==> config.mk <==
export PLATFORM = ihp-sg13g2
export DESIGN_NAME = fprint_gated_pio
export DESIGN_NICKNAME = d
export VERILOG_FILES = /design/src/rtl/fprint_gated_pio_pkg.sv /design/src/rtl/fprint_gated_pio_chan.sv /design/src/rtl/fprint_gated_pio.sv
export SDC_FILE = /design/constraint.sdc
export NUM_CORES = 1
export LEC_CHECK = 0
export BUFFER_PORTS_ARGS = -buffer_cell sg13g2_buf_1
export CAP_MARGIN = 20
export CORE_MARGIN = 35
export CORE_UTILIZATION = 45
export CTS_CLUSTER_SIZE = 5
export DETAILED_ROUTE_END_ITERATION = 8
export HOLD_SLACK_MARGIN = 0.05
export MAX_ROUTING_LAYER = Metal4
export PLACE_DENSITY_LB_ADDON = 0.25
export SLEW_MARGIN = 20
export SYNTH_ARGS = -nofsm -noshare
export SYNTH_HDL_FRONTEND = slang
export SYNTH_SLANG_ARGS = --single-unit
==> constraint.sdc <==
create_clock -name clk -period 1.9 [get_ports clk]
set_input_delay 0.38 -clock clk [delete_from_list [all_inputs] [get_ports clk]]
set_output_delay 0.38 -clock clk [all_outputs]
set_load 0.01 [all_outputs]
==> src/rtl/fprint_gated_pio_pkg.sv <==
// fprint_gated_pio_pkg: address map, CONTROL bit positions and size limits for fprint_gated_pio
package fprint_gated_pio_pkg;
  localparam int MAX_CHANNELS = 8;
  localparam int MAX_WIDTH = 32;
  typedef enum logic [1:0] {SEL_SHADOW, SEL_LIVE, SEL_CSR, SEL_IRQ} sel_e;
  localparam logic [2:0] OFS_STATUS = 3'd0;
  localparam logic [2:0] OFS_CONTROL = 3'd1;
  localparam logic [2:0] OFS_IRQ_STATUS = 3'd0;
  localparam logic [2:0] OFS_IRQ_ENABLE = 3'd1;
  localparam int CTRL_FORCE_BIT = 8;
  localparam int STATUS_OVF_LSB = 8;
endpackage

==> src/rtl/fprint_gated_pio_chan.sv <==
// fprint_gated_pio_chan: one channel's shadow/live pair, pending and overwrite flags, release edge detect
module fprint_gated_pio_chan #(
  parameter int WIDTH = 4
) (
  input  logic             clk,
  input  logic             reset,
  input  logic             wr,
  input  logic [WIDTH-1:0] wdata,
  input  logic             rel,
  input  logic             mask,
  input  logic             frc,
  input  logic             ovf_clr,
  output logic [WIDTH-1:0] shadow,
  output logic [WIDTH-1:0] live,
  output logic             pending,
  output logic             overwrite,
  output logic             commit
);
  logic rel_q;
  assign commit = ((rel & ~rel_q & mask) | frc) & pending;
  // live captures the old shadow, so a write landing with a commit stays pending without counting as an overwrite
  always_ff @(posedge clk) begin
    if (reset) begin
      rel_q <= 1'b0;
      shadow <= '0;
      live <= '0;
      pending <= 1'b0;
      overwrite <= 1'b0;
    end else begin
      rel_q <= rel;
      if (wr) shadow <= wdata;
      if (commit) live <= shadow;
      pending <= wr | (pending & ~commit);
      overwrite <= (wr & pending & ~commit) | (overwrite & ~ovf_clr);
    end
  end
endmodule

==> src/rtl/fprint_gated_pio.sv <==
// fprint_gated_pio: release-gated multi-channel Avalon-MM PIO; commit interrupt built with FPRINT_GATED_PIO_IRQ_EN
module fprint_gated_pio
  import fprint_gated_pio_pkg::*;
#(
  parameter int WIDTH = 4,
  parameter int CHANNELS = 2
) (
  input  logic                      clk,
  input  logic                      reset,
  input  logic [4:0]                address,
  input  logic                      chipselect,
  input  logic                      write_n,
  input  logic [31:0]               writedata,
  output logic [31:0]               readdata,
  input  logic [CHANNELS-1:0]       io_release,
  output logic [CHANNELS*WIDTH-1:0] out_port,
  output logic                      irq
);
  sel_e sel;
  logic [2:0] ch;
  logic we, wr_csr, frc;
  logic [7:0] mask, pend, ovf, commit;
  logic [31:0] shadow_rd [MAX_CHANNELS];
  logic [31:0] live_rd [MAX_CHANNELS];
  logic [31:0] irq_rd;
  logic unused_ok;
  assign sel = sel_e'(address[4:3]);
  assign ch = address[2:0];
  assign we = chipselect & ~write_n;
  assign wr_csr = we & (sel == SEL_CSR);
  assign frc = wr_csr & (ch == OFS_CONTROL) & writedata[CTRL_FORCE_BIT];
  always_ff @(posedge clk) begin
    if (reset) mask <= 8'hff;
    else if (wr_csr && ch == OFS_CONTROL) mask <= writedata[7:0];
  end
  // unimplemented channel slots read as zero so the read mux indexes a full-size table
  for (genvar i = 0; i < MAX_CHANNELS; i++) begin : g_ch
    if (i < CHANNELS) begin : g_on
      logic [WIDTH-1:0] sh, lv;
      fprint_gated_pio_chan #(.WIDTH(WIDTH)) u_chan (
        .clk       (clk),
        .reset     (reset),
        .wr        (we && sel == SEL_SHADOW && ch == 3'(i)),
        .wdata     (writedata[WIDTH-1:0]),
        .rel       (io_release[i]),
        .mask      (mask[i]),
        .frc       (frc),
        .ovf_clr   (wr_csr && ch == OFS_STATUS && writedata[STATUS_OVF_LSB+i]),
        .shadow    (sh),
        .live      (lv),
        .pending   (pend[i]),
        .overwrite (ovf[i]),
        .commit    (commit[i])
      );
      assign shadow_rd[i] = 32'(sh);
      assign live_rd[i] = 32'(lv);
      assign out_port[i*WIDTH +: WIDTH] = lv;
    end else begin : g_off
      assign shadow_rd[i] = '0;
      assign live_rd[i] = '0;
      assign pend[i] = 1'b0;
      assign ovf[i] = 1'b0;
      assign commit[i] = 1'b0;
    end
  end
`ifdef FPRINT_GATED_PIO_IRQ_EN
  logic [7:0] irq_stat, irq_en;
  logic irq_wr;
  assign irq_wr = we & (sel == SEL_IRQ);
  always_ff @(posedge clk) begin
    if (reset) begin
      irq_stat <= '0;
      irq_en <= '0;
      irq <= 1'b0;
    end else begin
      irq_stat <= commit | (irq_stat & ~((irq_wr && ch == OFS_IRQ_STATUS) ? writedata[7:0] : 8'h0));
      if (irq_wr && ch == OFS_IRQ_ENABLE) irq_en <= writedata[7:0];
      irq <= |(irq_stat & irq_en);
    end
  end
  assign irq_rd = ch == OFS_IRQ_STATUS ? {24'h0, irq_stat} : ch == OFS_IRQ_ENABLE ? {24'h0, irq_en} : '0;
  assign unused_ok = ^writedata[31:16];
`else
  assign irq = 1'b0;
  assign irq_rd = '0;
  assign unused_ok = ^{writedata[31:16], commit};
`endif
  always_comb begin
    readdata = sel == SEL_SHADOW ? shadow_rd[ch] :
               sel == SEL_LIVE   ? live_rd[ch] :
               sel == SEL_CSR    ? (ch == OFS_STATUS ? {16'h0, ovf, pend} :
                                    ch == OFS_CONTROL ? {24'h0, mask} : '0) :
               irq_rd;
  end
endmodule

==> run summary <==
The run finished with clean final reports. The setup skew after layout came out at 4.564 ps. Net switching is 16.88% of the power.

The detailed router's first-iteration violation count is 56. The detailed-route wire length per cell came out at 26.61 um. The largest buffer count on any clock path came out at 2.

Counting every sink on the clock net gives 30. Relative to the synthesized area, the layout overhead comes to 17.41%. For this run, the number of Yosys warnings is 1. The post-layout net count came out at 339. The relative contribution of sequential cells to total power came out at 66.8%. The kind of critical path is in -> out. By area, the combinational part of the netlist is dominated by simple AND/OR/NAND/NOR gates.

After clock tree synthesis, the flow added hold-fix buffers numbering 0. The part of the cycle the worst path needs is 87.92%. The sequential cells in the finished layout cover a total of 1470 sq um. The via count is 1550. Timing analysis after detailed placement gives a worst setup slack of 224.0 ps.

The vertical extent of the die is 157.3 um. In this run the horizontal extent of the chip is 157.3 um. The number of antenna violations at the first check in global routing came out at 0. The count of endpoints failing setup in the final report came out at 0. The portion of total power attributed to combinational logic is 6.8%. The mux share of post-synthesis cell area came out at 12.91%.

The max-fanout violation count is 0. The per-instance average area after synthesis is 15.88 sq um. Per report_power, the clock group accounts for 26.4% of the total. The I/O pin total is 84. The worst setup path is launched from an input port.

The row count came out at 22. The total of buffers placed on input and output ports is 38. The post-DP HPWL is 6648 um. Power spread over the standard cell area amounts to 310.7 nW/um^2. The die covers 24740 sq um. The reported net switching power is 0.0002112 W. Counting every instance in the synthesized netlist gives 216. The total inserted antenna cells came out at 0. The number of pins exceeding their max-slew limit in the final report is 0. The routed wire length is 7876 um. The final instance area is 4026 sq um. Across the run, the number of max-cap violations was 0.

The cell with the most instances on the worst path is buf_1. The top achievable clock speed is 0.5986 GHz. In this run the tightest slew margin relative to its limit is 90.95%. The xor/xnor share of the synthesized area came out at 0%. The multi-input combinational cell area is 1589 sq um. The critical path contains buffers and inverters numbering 3 combined. STA classifies the critical path endpoint as a primary output. The tap cell count is 0.

VDD sags by at most 4.168 mV. Clock-pin slew was measured on the worst setup and hold paths at 30 ps. The filler cell count in the final layout came out at 414.

The clock period minus worst slack is 1671 ps. The number of distinct standard cells referenced by the synthesized netlist came out at 27. The number of buffers created by CTS came out at 9.

The tightest min-delay check is of the reg -> reg type. The starting density of the core is 47.46%. After synthesis the cells add up to 3429 sq um. The share of cells above drive strength 1 is 5.405%. The maximum net fanout on the critical path is 8. Dividing the detail-routed via count by the number of cells gives 5.236.

The post-route setup TNS came out at 0 ps. The clock insertion delay at the later pin of the skew report is 230 ps. The first-pass GRT wire length is 11760 um. The hold violation total from the final report was 0. Setup repair after global routing left no endpoint under its margin.

At the worst endpoint, the arrival time is 1290 ps. Summed over all cells, the static leakage comes to 213.3 nW. In this run, synthesis produced a sequential element count of 30. Routability-driven placement finished with a final weighted congestion of 0.6343. The number of global-route vias before repair came out at 1653. The total global routing overflow is 0. The largest net degree at the start of global routing is 9. Among all stages on the critical path, the largest delay is contributed by and3_1. The internal power is 0.001039 W.

For this run, design rule violations remaining after detail routing come to 0. The largest single stage delay on the critical path is 220 ps. The core region is 7225 sq um. The measured slew at the worst slew-check pin is 226.9 ps. At the worst endpoint, the required time is 1520 ps.

Of the synthesized area, sequential elements account for 42.86%. The simple logic cell fraction of the synthesized area came out at 29.89%. The total iterations of the first detailed-routing run came out at 4.

The placement-stage cell area came out at 3885 sq um. The maximum level of the CTS H-tree came out at 3. On the critical path the largest part of the delay comes from simple AND/OR/NAND/NOR gates.

The post-CTS setup buffer count is 0. The root buffer cell is buf_4. The post-layout worst setup margin came out at 229.4 ps.

TritonCTS built the clock tree. Once the clock tree was built, the resizer swapped 0 gates to a different size. The synthesized-area fraction occupied by ao, oa, aoi and oai cells is 3.543%. The total global-route track usage came out at 6.259%.

Walking the worst path, the cells encountered are buf_1, nor2b_1, and3_1, buf_1, and2_1, buf_1. The detail route stage leaves a number of antenna-violating nets equal to 0.
[sequential cells by signal (all words and copies together), names as in the netlist]
| name | flops |
|---|---|
| g_ch.g_on.u_chan.overwrite | 2 |
| mask | 8 |
| g_ch.g_on.u_chan.shadow | 8 |
| g_ch.g_on.u_chan.live | 8 |
| g_ch.g_on.u_chan.rel_q | 2 |
| g_ch.g_on.u_chan.pending | 2 |
[final timing paths]
check,from,slack (ps),end,cells past startpoint
worst max-delay path,address[0],230,readdata[4],6
worst min-delay path,g_ch[1].g_on.u_chan.overwrite,310,g_ch[1].g_on.u_chan.overwrite,2
worst max register to register,mask[0],1030,g_ch[0].g_on.u_chan.live[2],5
worst min register to register,g_ch[1].g_on.u_chan.overwrite,310,g_ch[1].g_on.u_chan.overwrite,2
[cells by family (layout without fill, tap and decap cells)]
kind of cell    after synthesis  count (layout)
simple gates                108             108
mux                          20              20
flops                        30              30
buf+inv                      43              72
compound gates               13              13
other cells                   2              53
[power groups by stage]
stage | Clock, W | Sequential [W] | Combinational (W)
4_1_cts | 0.000338 | 0.000835 | 0.0000814
3_3_place_gp | 0 | 0.000844 | 0.0000810
5_1_grt | 0.000365 | 0.000834 | 0.0000980
2_1_floorplan | 0 | 0.000843 | 0.0000673
3_5_place_dp | 0 | 0.000844 | 0.0000811
6_report | 0.000330 | 0.000835 | 0.0000856
[cell usage after synthesis (all sizes together)]
library cell,number,area [sq um]
nor3,2,25.40
and2,15,136.1
and4,1,16.33
nor2b,9,88.91
buf,40,339.3
a22oi,2,21.70
nand4,1,10.89
or2,8,72.58
o21ai,6,54.43
nand3b,11,139.7
nand3,40,362.9
nor2,4,32.66
nand2,14,101.6
a21oi,5,45.36
dfrbpq,30,1470
mux2,16,290.3
tielo,1,7.258
tiehi,1,7.258
and3,1,12.70
mux4,4,152.4
or3,2,25.40
inv,3,16.33
[worst register-to-register path: stages, from the launching register on]
cell,delay (ps)
dfrbpq_1,200
nand3b_1,110
buf_1,160
nand3_1,80
mux2_1,110
nand3_1,80
[area by class of cell]
type | count | share of cell area, %
timing repair buffer | 58 | 10.55
tie | 53 | 9.554
clock inverter | 2 | 0.2704
multi-input combinational | 141 | 39.48
clock buffer | 9 | 3.245
sequential | 30 | 36.50
inverter | 3 | 0.4056
[per-stage QoR]
stage | util (%) | total power (W) | std cells | hold slack (ps)
2_1_floorplan | - | 0.0009106 | 267 | 281.5
3_3_place_gp | 53.77 | 0.0009247 | 285 | 299.8
3_5_place_dp | 53.77 | 0.0009250 | 285 | 300.2
4_1_cts | 55.73 | 0.001255 | 296 | 310.1
5_1_grt | 55.73 | 0.001298 | 296 | 296.8
6_report | 55.73 | 0.001251 | 296 | 308.2
[layer usage]
| metal | up-vias | global-route usage, % | wire (um) |
|---|---|---|---|
| Metal1 | 849 | - | - |
| Metal2 | 676 | 11.27 | 4195 |
| Metal3 | 25 | 7.244 | 3542 |
| Metal4 | 0 | 0 | 139 |
| Metal5 | - | - | 0 |
[cell usage in the layout (no fill, tap or decap), types with 6 or more instances in the layout]
cell type / count
dfrbpq_1: 30
nand3_1: 40
tielo: 23
nor2b_1: 7
mux2_1: 16
buf_4: 9
buf_1: 56
and2_1: 15
nand2_1: 14
nand3b_1: 11
o21ai_1: 6
or2_1: 8
tiehi: 30
Power figures use the tool's default switching activity.
